`config.mk`:
```
export PLATFORM = asap7
export DESIGN_NAME = el2_lsu_dccm_stbuf
export DESIGN_NICKNAME = d
export VERILOG_FILES = /design/src/rtl/el2_lsu_dccm_stbuf.sv
export SDC_FILE = /design/constraint.sdc
export NUM_CORES = 1
export LEC_CHECK = 0
export BUFFER_PORTS_ARGS = -buffer_cell BUFx2_ASAP7_75t_R
export CORE_ASPECT_RATIO = 1.25
export CORE_MARGIN = 1.5
export CORE_UTILIZATION = 42
export CORNER = BC
export DETAILED_ROUTE_END_ITERATION = 7
export PLACE_DENSITY = 0.73
export SYNTH_ARGS = -nofsm -noshare
export SYNTH_HDL_FRONTEND = slang
export SYNTH_SLANG_ARGS = --single-unit
export TNS_END_PERCENT = 20
```
`constraint.sdc`:
```
# times in ps, capacitances in fF
create_clock -name clk -period 240 [get_ports clk]
set_input_delay 36 -clock clk [delete_from_list [all_inputs] [get_ports clk]]
set_output_delay 36 -clock clk [all_outputs]
set_load 0.5 [all_outputs]
```
`src/rtl/el2_lsu_dccm_stbuf.sv`:
```
// DCCM store buffer and read/write port arbiter ahead of the DCCM wrapper.
// Optional: define RV_STBUF_STARVE_EN to force drains after STARVE_LIMIT stalls.
module el2_lsu_dccm_stbuf #(
   parameter int DEPTH        = 4,
   parameter int DCCM_BITS    = 16,
   parameter int FDATA_W      = 39,
   parameter int STARVE_LIMIT = 8
) (
   input  logic                 clk,
   input  logic                 rst,
   input  logic                 st_valid,
   output logic                 st_ready,
   input  logic [DCCM_BITS-1:0] st_addr,
   input  logic [FDATA_W-1:0]   st_data,
   input  logic                 ld_valid,
   output logic                 ld_ready,
   input  logic [DCCM_BITS-1:0] ld_addr,
   output logic                 ld_rsp_valid,
   output logic [FDATA_W-1:0]   ld_rsp_data,
   output logic                 dccm_wren,
   output logic                 dccm_rden,
   output logic [DCCM_BITS-1:0] dccm_wr_addr_lo,
   output logic [DCCM_BITS-1:0] dccm_wr_addr_hi,
   output logic [DCCM_BITS-1:0] dccm_rd_addr_lo,
   output logic [DCCM_BITS-1:0] dccm_rd_addr_hi,
   output logic [FDATA_W-1:0]   dccm_wr_data_lo,
   output logic [FDATA_W-1:0]   dccm_wr_data_hi,
   input  logic [FDATA_W-1:0]   dccm_rd_data_lo,
   output logic                 stbuf_empty,
   output logic                 stbuf_full
);

   localparam int PW = $clog2(DEPTH);
   localparam int CW = PW + 1;

   logic [DCCM_BITS-1:0] addr_q [DEPTH];
   logic [FDATA_W-1:0]   data_q [DEPTH];
   logic [DEPTH-1:0]     vld_q;
   logic [PW-1:0]        wr_ptr;
   logic [PW-1:0]        rd_ptr;
   logic [CW-1:0]        count;

   logic enq;
   logic drain;
   logic issue;
   logic hazard;
   logic force_drain;

   assign stbuf_empty = (count == '0);
   assign stbuf_full  = (count == CW'(DEPTH));
   assign st_ready    = ~stbuf_full;
   assign enq         = st_valid & st_ready;

   // Word-address match of the load against every occupied entry.
   always_comb begin
      hazard = 1'b0;
      for (int i = 0; i < DEPTH; i++) begin
         if (vld_q[i] &&
             addr_q[i][DCCM_BITS-1:2] == ld_addr[DCCM_BITS-1:2])
            hazard = 1'b1;
      end
   end

`ifdef RV_STBUF_STARVE_EN
   localparam int SW = $clog2(STARVE_LIMIT + 1);
   logic [SW-1:0] starve_q;

   // Count occupied cycles without a drain, saturating at the limit.
   always_ff @(posedge clk or posedge rst) begin
      if (rst)
         starve_q <= '0;
      else if (drain)
         starve_q <= '0;
      else if (!stbuf_empty && starve_q != SW'(STARVE_LIMIT))
         starve_q <= starve_q + 1'b1;
   end

   assign force_drain = (starve_q == SW'(STARVE_LIMIT));
`else
   assign force_drain = 1'b0;
`endif

   // Loads win the port unless hazarded or a drain is forced.
   always_comb begin
      issue = ld_valid & ~hazard & ~force_drain & ~rst;
      drain = ~issue & ~stbuf_empty & ~rst;
   end

   assign ld_ready        = issue;
   assign dccm_rden       = issue;
   assign dccm_wren       = drain;
   assign dccm_rd_addr_lo = ld_addr;
   assign dccm_rd_addr_hi = ld_addr;
   assign dccm_wr_addr_lo = addr_q[rd_ptr];
   assign dccm_wr_addr_hi = addr_q[rd_ptr];
   assign dccm_wr_data_lo = data_q[rd_ptr];
   assign dccm_wr_data_hi = data_q[rd_ptr];

   // Entry payload; contents are don't-care until marked valid.
   always_ff @(posedge clk) begin
      if (enq) begin
         addr_q[wr_ptr] <= st_addr;
         data_q[wr_ptr] <= st_data;
      end
   end

   // Pointers, occupancy and per-entry valid bits.
   always_ff @(posedge clk or posedge rst) begin
      if (rst) begin
         wr_ptr <= '0;
         rd_ptr <= '0;
         count  <= '0;
         vld_q  <= '0;
      end else begin
         if (enq) begin
            wr_ptr         <= wr_ptr + 1'b1;
            vld_q[wr_ptr]  <= 1'b1;
         end
         if (drain) begin
            rd_ptr         <= rd_ptr + 1'b1;
            vld_q[rd_ptr]  <= 1'b0;
         end
         if (enq && !drain)
            count <= count + 1'b1;
         else if (drain && !enq)
            count <= count - 1'b1;
      end
   end

   // Load response strobe trails the read strobe by one cycle.
   always_ff @(posedge clk or posedge rst) begin
      if (rst)
         ld_rsp_valid <= 1'b0;
      else
         ld_rsp_valid <= dccm_rden;
   end

   assign ld_rsp_data = ld_rsp_valid ? dccm_rd_data_lo : '0;

endmodule
```
==> metrics.log, run 1 <==
[metrics] post-synthesis share of cell area spent on xor and xnor gates: between 4 and 5%
[metrics] clock latency on the worst-skew pair: about 63 ps
[metrics] WP data required: 204 ps
[metrics] die footprint: around 540 µm²
[metrics] actual transition at the worst max-transition pin: 82.9 ps
[metrics] cell internal power dissipation: 6.66 mW
[metrics] register area share after synthesis: 40.3%
[metrics] Post-layout nets: ~1800
[metrics] initial core utilization: 42.8%
[metrics] number of endpoints failing setup at the final stage: ~120
[metrics] largest net degree at the start of global routing: slightly below 60
[metrics] fraction of the mapped netlist area in compound gates: 23.8%
[metrics] DRT iter0 DRCs: about 210
[metrics] switching share of power: 34.6%
[metrics] global-route wire length before repair: 6480 µm
[metrics] Die X-Extent: 21.0 µm
[metrics] critical path class: reg -> out
[metrics] total routing usage reported by global routing: 9.37%
[metrics] class of the worst hold path: in -> reg
[metrics] number of hold violations in the final report: 0
[metrics] ratio of final minimum period to clock period: 120%
[metrics] upper clock frequency limit: 3.48 GHz
[metrics] critical path fanouts, max: 3
[metrics] number of instances in the synthesized netlist: approximately 1400
[metrics] share of post-route cells with drive strength above 1: 44.5%
[metrics] area fraction of the dominant cell type after synthesis: around 38%
[metrics] total of flip-flops plus latches after synthesis: around 230
[metrics] half-perimeter wire length after detailed placement: 2990 µm
[metrics] normalized max-slew margin: about three quarters
[metrics] number of violations of the max-capacitance limit: 0
[metrics] share of total power in combinational logic: between 50% and 60%
[metrics] core utilization of the finished layout: 53.2%
[metrics] adder and majority gate portion of the synthesized area: 0%
[metrics] routed len/inst: 2.39 µm
[metrics] Synth top cells by count: AO21x1_ASAP7_75t_R, DFFHQNx1_ASAP7_75t_R, BUFx2_ASAP7_75t_R
[metrics] final worst-path setup slack: -47.4 ps
[metrics] Distinct cells, synth: 35
[metrics] switching power: 3.52 mW
[metrics] number of synthesis warnings: 1
[metrics] leading cell types by total area after synthesis: DFFHQNx1_ASAP7_75t_R, AO21x1_ASAP7_75t_R, NOR2x1_ASAP7_75t_R, BUFx2_ASAP7_75t_R, XOR2x2_ASAP7_75t_R
[metrics] status: finished, violations left
[metrics] Layout fillers: 1916
[metrics] total area of multi-input combinational cells: 85.7 µm²
[metrics] most repeated cell in the gate-level netlist after synthesis: AO21x1_ASAP7_75t_R
[metrics] total clock sinks: approximately 230
[metrics] number of buffers on the longest clock path: 3
[metrics] GRT Residual Overflow: 0
[metrics] count of TritonRoute iterations in the first routing pass: 4
[metrics] combinational family with the most area after synthesis: compound AO/OA/AOI/OAI gates
[metrics] Routability Congestion: 0.571
[metrics] CTS Root Buffer Type: BUFx8_ASAP7_75t_R
[metrics] Yosys top cell by area: DFFHQNx1_ASAP7_75t_R
[metrics] dominant synthesized flop cell: DFFHQNx1_ASAP7_75t_R
[metrics] power per unit of standard cell area: 48100 mW/mm²
[metrics] Sequential Power Share: 33.6%
[metrics] nature of the critical path endpoint: output pin
[metrics] max-slew violation total from the final report: 0
[metrics] data arrival time at the worst-slack endpoint: 251 ps
[metrics] clock buffers created by TritonCTS: 13
[metrics] post-detailed-route via-to-cell ratio: approximately 7
[metrics] remaining antenna violation count: 0
[metrics] via count: 13000
[metrics] register cell area after layout: 68.7 µm²
[metrics] aggregate routed wire length: 4450 µm
[metrics] area fraction in and, or, nand and nor cells after synthesis: 21.0%
[metrics] clk slew on worst S/H paths: 19 ps
[metrics] Placement Cell Area: 191 µm²
[metrics] number of buffers added on ports: slightly below 300
[metrics] Max rail drop VDD: 12.8 mV
[metrics] number of global-route vias before repair: 11900
[metrics] type of origin of the critical path: register
[metrics] drt drc: 0
[metrics] final critical delay including setup and external delays: 287 ps
[metrics] Syn Area/Cell: 0.125 µm²
[metrics] static leakage: 134 nW
[metrics] Top-Level Pins: 302
[metrics] number of placement rows: roughly 80
[metrics] synthesis-to-layout area growth: 24.3%
[metrics] die span in y: 25.5 µm
[metrics] violations in the final reports: setup timing
[metrics] CTS tree: built
[metrics] setup repair after global routing missed its margin: true
[metrics] fraction of registers with async set/reset: a little over 5%
[metrics] CTS H-tree lvls: 1
[metrics] total non-filler cell area in the finished layout: 212 µm²
[metrics] floorplan core area: 398 µm²
[metrics] post-synthesis cell area: 170 µm²
[metrics] Inserted Diodes: 0
[metrics] setup skew after layout: ~6.5 ps
[metrics] Clock power frac: around a tenth
[metrics] worst slack at placement: about 1.2 ps
[metal layers]
| metal | vias up | global-route usage, % | part of all wire, % | routed length [µm] |
|---|---|---|---|---|
| M3 | 773 | 20.0 | 50 | 2210 |
| M1 | 5053 | - | - | - |
| M6 | 0 | 0 | 0 | 0 |
| M7 | - | 0 | 0 | 0 |
| M2 | 7010 | 20.9 | 37 | 1650 |
| M5 | 0 | 2.34 | 3.7 | 163 |
| M4 | 131 | 2.12 | 9.5 | 421 |
[power by group through the flow]
stage	Clock, mW	Combinational, mW	Sequential [mW]
after floorplan	0	3.98	3.41
after global placement	0	4.92	3.48
after detailed placement	0	4.96	3.48
after CTS	1.06	5.46	3.42
after global routing	1.09	5.98	3.45
final	1.04	5.72	3.42
[cell families after synthesis]
family | count (synthesis)
other | 1
DFF | 232
xor gates and xnor gates | 51
buffers and inverters | 259
and+or+nand+nor | 405
AOI/OAI and AO/OA | 413
[placed cells by master, fill, tap and decap left out, types with 2 or more instances in the layout]
master                   Yosys  final
BUFx12_ASAP7_75t_R           0      2
AND4x1_ASAP7_75t_R          14     14
NAND2x1_ASAP7_75t_R         59     46
DFFHQNx1_ASAP7_75t_R       220    220
AND2x2_ASAP7_75t_R          45     44
AOI22x1_ASAP7_75t_R          8      8
OAI21x1_ASAP7_75t_R         56     56
CKINVDCx8_ASAP7_75t_R        0      2
BUFx3_ASAP7_75t_R           15    148
AND3x2_ASAP7_75t_R           2      2
DFFASRHQNx1_ASAP7_75t_R     12     12
BUFx6f_ASAP7_75t_R           1     31
AND3x4_ASAP7_75t_R           0      2
AOI21x1_ASAP7_75t_R          4      4
INVx3_ASAP7_75t_R            0      2
OR2x2_ASAP7_75t_R           56     56
BUFx12f_ASAP7_75t_R          0     15
OA222x2_ASAP7_75t_R          2      2
TIEHIx1_ASAP7_75t_R          1     12
AND3x1_ASAP7_75t_R          58     56
INVx1_ASAP7_75t_R           73     71
XNOR2x2_ASAP7_75t_R          5      5
NAND2x2_ASAP7_75t_R          0     13
BUFx16f_ASAP7_75t_R          0     10
OA211x2_ASAP7_75t_R         58     58
OA21x2_ASAP7_75t_R           6      6
AO21x2_ASAP7_75t_R           1      5
AO21x1_ASAP7_75t_R         276    272
BUFx2_ASAP7_75t_R          168    283
NOR2x1_ASAP7_75t_R         166    165
BUFx8_ASAP7_75t_R            0      3
BUFx4f_ASAP7_75t_R           0      9
XOR2x2_ASAP7_75t_R          44     44
[area by class of cell]
cell class,instances,share of cell area [%]
multi-input combinational,869,40.4
inverter,74,1.68
tap,164,2.26
clock inverter,4,0.385
tie,12,0.248
sequential,232,32.4
clock buffer,17,2.07
timing repair buffer,486,20.5
[timing repair]
item / CTS / global route
cloned: 8 / 5
setup endpoints to repair: 113 / 117
hold buffers: 67 / 16
pin swaps: 17 / 14
endpoints found under the hold margin: 232 / 27
setup buffers: 16 / 11
resized for setup: 115 / 69
[per-stage QoR]
| step | std cells | setup TNS, ps | hold slack [ps] | total power, mW |
|---|---|---|---|---|
| after floorplan | 1372 | 0 | 33.2 | 7.40 |
| after global placement | 1715 | 0 | 44.1 | 8.40 |
| after detailed placement | 1715 | 0 | 44.2 | 8.44 |
| after CTS | 1827 | -2995 | 0.0561 | 9.93 |
| after global routing | 1858 | -4207 | 0.166 | 10.5 |
| final | 1858 | -3147 | 1.40 | 10.2 |
[final timing paths]
kind                                from             to  slack (ps)  cells after the start
max reg2reg                addr_q[3][14]      rd_ptr[0]          -4                     10
min reg2reg                data_q[3][13]  data_q[3][13]          45                      2
min in group asynchronous            rst      wr_ptr[0]           5                      4
max                        addr_q[3][14]      dccm_wren         -47                      8
max in group asynchronous            rst       vld_q[1]         217                      4
min                          st_data[32]  data_q[0][32]           1                      3
[registers in the layout, indices dropped and copies added, names as in the netlist]
| signal | cells |
|---|---|
| data_q | 156 |
| addr_q | 64 |
| vld_q | 4 |
| count | 3 |
| rd_ptr | 2 |
| wr_ptr | 2 |
| ld_rsp_valid | 1 |
[critical path, stage by stage, from the launching register on]
cell and delay, ps:
DFFHQNx1_ASAP7_75t_R 44, XOR2x2_ASAP7_75t_R 28, AND5x1_ASAP7_75t_R 25, AND4x1_ASAP7_75t_R 21, AO222x2_ASAP7_75t_R 22, OA21x2_ASAP7_75t_R 20
NAND2x1_ASAP7_75t_R 9, INVx1_ASAP7_75t_R 7, BUFx3_ASAP7_75t_R 12
(Power assumes the default switching activity.)
==> run 2, diff against run 1 <==
--- a/config.mk
+++ b/config.mk
@@ -11,7 +11,9 @@
 export CORE_UTILIZATION = 42
 export CORNER = BC
 export DETAILED_ROUTE_END_ITERATION = 7
+export GPL_TIMING_DRIVEN = 0
 export PLACE_DENSITY = 0.73
+export SLEW_MARGIN = 20
 export SYNTH_ARGS = -nofsm -noshare
 export SYNTH_HDL_FRONTEND = slang
 export SYNTH_SLANG_ARGS = --single-unit
==> constraint.sdc (replaced) <==
# times in ps, capacitances in fF
create_clock -name clk -period 240 [get_ports clk]
set_input_delay 12 -clock clk [delete_from_list [all_inputs] [get_ports clk]]
set_output_delay 12 -clock clk [all_outputs]
set_load 0.5 [all_outputs]
==> metrics.log, run 2 (synthesis gave the netlist of run 1 again) <==
[metrics] status: finished, violations left
[metrics] violations in the final reports: setup timing
[metrics] half-perimeter wire length after detailed placement: 3530 µm (+18%)
[metrics] drt drc: 0 (unchanged)
[metrics] largest registers ranked by flip-flop count: data_q: 156 flops, addr_q: 64 flops, vld_q: 4 flops
[metrics] critical path fanouts, max: 2 (-1)
[metrics] DRT iter0 DRCs: 209 (-0.95%)
[metrics] upper clock frequency limit: 3.77 GHz (+8.3%)
[metrics] largest net degree at the start of global routing: 26 (-56%)
[metrics] count of TritonRoute iterations in the first routing pass: 4 (unchanged)
[metrics] cell class contributing the biggest share of worst-path delay: simple AND/OR/NAND/NOR gates
[metrics] die span in y: 25.5 µm (unchanged)
[metrics] number of endpoints failing setup at the final stage: 115 (unchanged)
[metrics] Max rail drop VDD: 15.2 mV (+18%)
[metrics] die footprint: 536 µm² (unchanged)
[metrics] number of buffers added on ports: 298 (+1.0%)
[metrics] normalized max-slew margin: 81.1% (+7.0 points)
[metrics] number of global-route vias before repair: 13400 (+12%)
[metrics] class of the worst hold path: in -> reg
[metrics] setup repair after global routing missed its margin: true
[metrics] M3 WL: 2520 µm (+14%)
[metrics] number of placement rows: 82 (unchanged)
[metrics] Post-layout nets: 2023 (+12%)
[metrics] global-route wire length before repair: 7360 µm (+14%)
[metrics] endpoint of the worst setup timing path: dccm_wren
[metrics] total non-filler cell area in the finished layout: 229 µm² (+7.9%)
[metrics] CTS Root Buffer Type: BUFx8_ASAP7_75t_R
[metrics] number of hold violations in the final report: 0 (unchanged)
[metrics] cell with the largest stage delay on the worst path: DFFHQNx1_ASAP7_75t_R
[metrics] detailed-routed wire length on M4: 628 µm (+49%)
[metrics] via count: 14500 (+12%)
[metrics] peak per-stage delay on the critical path: 43 ps (about the same)
[metrics] WP data required: 228 ps (+24 ps)
[metrics] core utilization of the finished layout: 57.4% (+4.2 points)
[metrics] Placement Cell Area: 197 µm² (+3.1%)
[metrics] startpoint of the worst setup timing path: addr_q[3][15]
[metrics] final worst-path setup slack: -25.3 ps (+22.1 ps)
[metrics] Routability Congestion: 0.563 (-1.6%)
[metrics] worst reg-to-reg path cell count: 10 (unchanged)
[metrics] actual transition at the worst max-transition pin: 60.5 ps (-22.4 ps)
[metrics] endpoint of the worst register-to-register path: count[1]
[metrics] static leakage: 146 nW (+8.7%)
[metrics] CTS tree: built
[metrics] setup skew after layout: 6.76 ps (+0.258 ps)
[metrics] GRT Residual Overflow: 0 (unchanged)
[metrics] remaining antenna violation count: 0 (unchanged)
[metrics] clk slew on worst S/H paths: 19 ps (about the same)
[metrics] power per unit of standard cell area: 48300 mW/mm² (+0.57%)
[metrics] commonest non-fill, non-tap cell in the layout: BUFx2_ASAP7_75t_R
[metrics] cell chain of the critical path: XOR2x2 -> AND4x1 -> AND4x1 -> AO222x2 -> OA21x2 -> NAND2x2 -> INVx2 -> BUFx3
[metrics] Inserted Diodes: 0 (unchanged)
[metrics] CTS H-tree lvls: 1 (unchanged)
[metrics] beginning of the worst hold path: st_data[1]
[metrics] initial core utilization: 42.8% (unchanged)
[metrics] Reg-to-Reg Start: addr_q[3][15]
[metrics] M2 wire length: 1780 µm (+7.7%)
[metrics] Die X-Extent: 21.0 µm (unchanged)
[metrics] routed len/inst: 2.45 µm (+2.3%)
[metrics] type of origin of the critical path: register
[metrics] ratio of final minimum period to clock period: 111% (-9.2 points)
[metrics] number of buffers on the longest clock path: 3 (unchanged)
[metrics] Top-Level Pins: 302 (unchanged)
[metrics] total routing usage reported by global routing: 10.8% (+1.4 points)
[metrics] post-detailed-route via-to-cell ratio: 6.97 (-0.13%)
[metrics] synthesis-to-layout area growth: 34.2%
[metrics] total clock sinks: 232 (unchanged)
[metrics] clock buffers created by TritonCTS: 13 (unchanged)
[metrics] data arrival time at the worst-slack endpoint: 253 ps (+2 ps)
[metrics] share of post-route cells with drive strength above 1: 51.8% (+7.4 points)
[metrics] critical path class: reg -> out
[metrics] floorplan core area: 398 µm² (unchanged)
[metrics] R2R setup slack: -8 ps (-4 ps)
[metrics] commonest cells after routing, fill and taps aside: BUFx2_ASAP7_75t_R, AO21x1_ASAP7_75t_R, DFFHQNx1_ASAP7_75t_R, BUFx3_ASAP7_75t_R, NOR2x1_ASAP7_75t_R
[metrics] max reg flops: 156 (unchanged)
[metrics] number of cells on the critical path: 8 (unchanged)
[metrics] number of violations of the max-capacitance limit: 0 (unchanged)
[metrics] max-slew violation total from the final report: 0 (unchanged)
[metrics] worst slack at placement: -3.58 ps (-4.73 ps)
[metrics] Most common cell on crit path: AND4x1_ASAP7_75t_R
[metrics] aggregate routed wire length: 5090 µm (+14%)
[metrics] clock latency on the worst-skew pair: 63 ps (about the same)
[metrics] buffers plus inverters on the worst setup path: 2 (unchanged)
[metrics] Top reg by flops: data_q
[metrics] final critical delay including setup and external delays: 265 ps (-22.1 ps)
[metrics] nature of the critical path endpoint: output pin
[run 2: how the worst min path moves through the flow]
stage,depth (start not counted),slack (ps),to
after floorplan,1,9,count[0]
after global routing,5,0.08,data_q[2][31]
after CTS,5,0.09,addr_q[2][13]
after detailed placement,2,23,count[2]
final,5,2,data_q[2][1]
after global placement,2,23,count[2]
[run 2: repair_timing]
action / in CTS / in global routing
pin swaps: 44 / 67
hold buffers: 175 / 0
resized for setup: 176 / 145
hold endpoints to repair: 235 / 0
setup endpoints to repair: 113 / 262
setup buffers: 29 / 20
cloned: 7 / 3
[run 2: where the power goes]
group | internal [mW] | switching [mW]
clock | 0.575 | 0.509
combinational | 3.87 | 2.68
sequential | 2.83 | 0.597
total | 7.27 | 3.78
[run 2: worst min-delay path: stages]
cell	delay (ps)
BUFx2_ASAP7_75t_R	11
BUFx2_ASAP7_75t_R	13
BUFx2_ASAP7_75t_R	12
BUFx2_ASAP7_75t_R	15
AO21x1_ASAP7_75t_R	15
[run 2: area by class of cell]
| class | count | area, µm² |
|---|---|---|
| clock buffer | 18 | 4.90 |
| tie | 12 | 0.525 |
| fill | 2018 | 169 |
| buffer | 176 | 17.1 |
| inverter | 74 | 3.30 |
| multi-input combinational | 869 | 86.4 |
| sequential | 232 | 68.7 |
| timing repair buffer | 531 | 42.8 |
| tap | 164 | 4.78 |
| clock inverter | 1 | 0.0729 |
[run 2: stage by stage]
stage | hold slack [ps] | setup TNS [ps] | std cells | total power [mW]
final | 1.51 | -1452 | 2077 | 11.1
after global routing | 0.0792 | -2028 | 2077 | 11.4
after CTS | 0.0859 | -825 | 2057 | 10.6
after detailed placement | 23.4 | -89.7 | 1834 | 8.85
after global placement | 23.3 | -18.8 | 1834 | 8.81
after floorplan | 9.20 | 0 | 1372 | 7.40
[run 2: routing by layer]
metal	global-route usage, %	part of all wire [%]	vias to the layer above
M1	-	-	5493
M2	23.9	35	7718
M3	23.4	49	1122
M4	2.58	12	143
M5	2.25	3.2	0
M6	0	0	0
M7	0	0	-
==> run 3, diff against run 2 <==
--- a/config.mk
+++ b/config.mk
@@ -12,6 +12,7 @@
 export CORNER = BC
 export DETAILED_ROUTE_END_ITERATION = 7
 export GPL_TIMING_DRIVEN = 0
+export HOLD_SLACK_MARGIN = 6.0
 export PLACE_DENSITY = 0.73
 export SLEW_MARGIN = 20
 export SYNTH_ARGS = -nofsm -noshare
==> metrics.log, run 3 (synthesis gave the netlist of run 1 again) <==
[metrics] Die X-Extent: 21.0 µm (unchanged)
[metrics] power per unit of standard cell area: 47000 mW/mm² (-2.7%)
[metrics] switching power: 3.74 mW (-1.1%)
[metrics] status: finished, violations left
[metrics] clock latency on the worst-skew pair: 62 ps (about the same)
[metrics] M3 WL: 2530 µm (+0.36%)
[metrics] GRT Residual Overflow: 0 (unchanged)
[metrics] number of violations of the max-capacitance limit: 0 (unchanged)
[metrics] setup repair after global routing missed its margin: true
[metrics] buffers plus inverters on the worst setup path: 3 (+1)
[metrics] aggregate routed wire length: 5080 µm (-0.22%)
[metrics] floorplan core area: 398 µm² (unchanged)
[metrics] final worst-path setup slack: -24.2 ps (+1.09 ps)
[metrics] class of the worst hold path: in -> reg
[metrics] critical path fanouts, max: 3 (+1)
[metrics] remaining antenna violation count: 0 (unchanged)
[metrics] number of buffers on the longest clock path: 3 (unchanged)
[metrics] number of buffers added on ports: 298 (unchanged)
[metrics] die footprint: 536 µm² (unchanged)
[metrics] clk slew on worst S/H paths: 15 ps (-4 ps)
[metrics] switching share of power: 34.5% (+0.24 points)
[metrics] setup skew after layout: 6.69 ps (-0.0726 ps)
[metrics] routed len/inst: 2.39 µm (-2.7%)
[metrics] Top-Level Pins: 302 (unchanged)
[metrics] commonest non-fill, non-tap cell in the layout: BUFx2_ASAP7_75t_R
[metrics] share of total power in combinational logic: 58.6% (-0.6 points)
[metrics] max reg flops: 156 (unchanged)
[metrics] endpoint of the worst register-to-register path: count[1]
[metrics] type of origin of the critical path: register
[metrics] Routability Congestion: 0.563 (unchanged)
[metrics] ratio of final minimum period to clock period: 110% (-0.45 points)
[metrics] instance count along the most critical hold path: 6 (+1)
[metrics] violations in the final reports: setup timing
[metrics] largest registers ranked by flip-flop count: data_q: 156 flops, addr_q: 64 flops, vld_q: 4 flops
[metrics] share of post-route cells with drive strength above 1: 52.6% (+0.82 points)
[metrics] cell with the largest stage delay on the worst path: DFFHQNx1_ASAP7_75t_R
[metrics] Design Power: 10.9 mW (-1.8%)
[metrics] total routing usage reported by global routing: 10.9% (+0.13 points)
[metrics] number of endpoints failing setup at the final stage: 107 (-7.0%)
[metrics] peak per-stage delay on the critical path: 42 ps (about the same)
[metrics] max-slew violation total from the final report: 0 (unchanged)
[metrics] post-detailed-route via-to-cell ratio: 6.86 (-1.6%)
[metrics] CTS tree: built
[metrics] count of TritonRoute iterations in the first routing pass: 4 (unchanged)
[metrics] number of placement rows: 82 (unchanged)
[metrics] Fin Setup TNS: -1191 ps (+262 ps)
[metrics] Max rail drop VDD: 16.1 mV (+5.8%)
[metrics] beginning of the worst hold path: st_valid
[metrics] initial core utilization: 42.8% (unchanged)
[metrics] cell class contributing the biggest share of worst-path delay: simple AND/OR/NAND/NOR gates
[metrics] die span in y: 25.5 µm (unchanged)
[metrics] hold slack final: 12.7 ps (+11.2 ps)
[metrics] synthesis-to-layout area growth: 35.4%
[metrics] largest net degree at the start of global routing: 26 (unchanged)
[metrics] global-route wire length before repair: 7470 µm (+1.5%)
[metrics] critical path class: reg -> out
[metrics] total clock sinks: 232 (unchanged)
[metrics] Placement Cell Area: 197 µm² (unchanged)
[metrics] nature of the critical path endpoint: output pin
[metrics] clock buffers created by TritonCTS: 13 (unchanged)
[metrics] Sequential Power Share: 31.5% (+0.5 points)
[metrics] actual transition at the worst max-transition pin: 62.2 ps (+1.65 ps)
[metrics] Top reg by flops: data_q
[metrics] Clock power frac: 10.0% (+0.2 points)
[metrics] end of the worst hold path: count[1]
[metrics] worst reg-to-reg path cell count: 10 (unchanged)
[metrics] R2R setup slack: -7 ps (about the same)
[metrics] cell internal power dissipation: 7.11 mW (-2.2%)
[metrics] M2 wire length: 1800 µm (+1.0%)
[metrics] total non-filler cell area in the finished layout: 231 µm² (+0.92%)
[metrics] CTS Root Buffer Type: BUFx8_ASAP7_75t_R
[metrics] detailed-routed wire length on M4: 600 µm (-4.5%)
[metrics] number of hold violations in the final report: 0 (unchanged)
[metrics] upper clock frequency limit: 3.78 GHz (+0.41%)
[metrics] via count: 14600 (+0.88%)
[metrics] DRT iter0 DRCs: 199 (-4.8%)
[metrics] cell chain of the critical path: XOR2x2 -> AND5x1 -> AND4x1 -> AO222x2 -> BUFx6f -> NOR2x2 -> BUFx3 -> BUFx3
[metrics] normalized max-slew margin: 80.6% (-0.51 points)
[metrics] commonest cells after routing, fill and taps aside: BUFx2_ASAP7_75t_R, AO21x1_ASAP7_75t_R, DFFHQNx1_ASAP7_75t_R, NOR2x1_ASAP7_75t_R, BUFx3_ASAP7_75t_R
[metrics] Inserted Diodes: 0 (unchanged)
[metrics] Post-layout nets: 2075 (+2.6%)
[metrics] final critical delay including setup and external delays: 264 ps (-1.09 ps)
[metrics] WP data required: 228 ps (about the same)
[metrics] data arrival time at the worst-slack endpoint: 252 ps (about the same)
[metrics] half-perimeter wire length after detailed placement: 3530 µm (unchanged)
[metrics] Most common cell on crit path: BUFx3_ASAP7_75t_R
[metrics] Reg-to-Reg Start: addr_q[3][12]
[metrics] static leakage: 146 nW (about the same)
[metrics] number of global-route vias before repair: 13700 (+2.3%)
[metrics] CTS H-tree lvls: 1 (unchanged)
[metrics] drt drc: 0 (unchanged)
-- run 3: worst reg2reg max path, stage delays in order, from the launching register on --
cell and delay, ps:
DFFHQNx1_ASAP7_75t_R 42, XOR2x2_ASAP7_75t_R 27, AND5x1_ASAP7_75t_R 29, AND4x1_ASAP7_75t_R 21
AO222x2_ASAP7_75t_R 24, BUFx6f_ASAP7_75t_R 16, BUFx6f_ASAP7_75t_R 11, BUFx6f_ASAP7_75t_R 11
OA211x2_ASAP7_75t_R 19, AO211x2_ASAP7_75t_R 17, OA21x2_ASAP7_75t_R 16
-- run 3: worst max path at each step --
stage                     slack [ps]  depth (start not counted)          start            to
after detailed placement          -4                          9       count[0]  data_q[3][4]
after floorplan                   21                          7   addr_q[1][4]     rd_ptr[1]
after global placement            -2                          9       count[0]  data_q[3][4]
final                            -24                          8  addr_q[3][12]      ld_ready
after global routing             -29                          8  addr_q[3][12]     dccm_wren
after CTS                        -27                          8  addr_q[2][11]      ld_ready
-- run 3: layout make-up --
class / instances / area [µm²]
Fill cell: 2016 / 167
Multi-Input combinational cell: 869 / 86.0
Sequential cell: 232 / 68.7
Timing Repair Buffer: 582 / 45.5
Buffer: 177 / 17.0
Clock buffer: 18 / 4.90
Tap cell: 164 / 4.78
Inverter: 74 / 3.30
Tie cell: 12 / 0.525
Clock inverter: 1 / 0.0729
-- run 3: per-stage QoR --
step	std cells	util, %	setup slack [ps]
final	2129	58.0	-24.2
after global routing	2129	58.0	-29.0
after CTS	2114	57.1	-26.6
after detailed placement	1834	49.6	-3.58
after global placement	1834	49.6	-1.56
after floorplan	1372	-	21.3
-- run 3: power groups by stage --
stage | clock network, mW | logic, mW | registers [mW]
final | 1.08 | 6.36 | 3.41
after global routing | 1.12 | 6.61 | 3.45
after CTS | 1.08 | 6.08 | 3.41
after detailed placement | 0 | 5.37 | 3.47
after global placement | 0 | 5.34 | 3.46
after floorplan | 0 | 3.98 | 3.41
-- run 3: timing repair --
item,4_1_cts,5_1_grt
hold buffers,232,0
pin swaps,44,43
resized for setup,176,72
endpoints found under the setup margin,113,259
endpoints found under the hold margin,236,0
setup buffers,29,17
gates cloned,7,0
-- run 3: metal layers --
metal	track usage, %	share of wire (%)	vias up
M1	-	-	5596
M4	2.50	12	133
M2	24.1	35	7844
M6	0	0	0
M3	23.9	50	1029
M5	2.21	3.0	2
M7	0	0	-
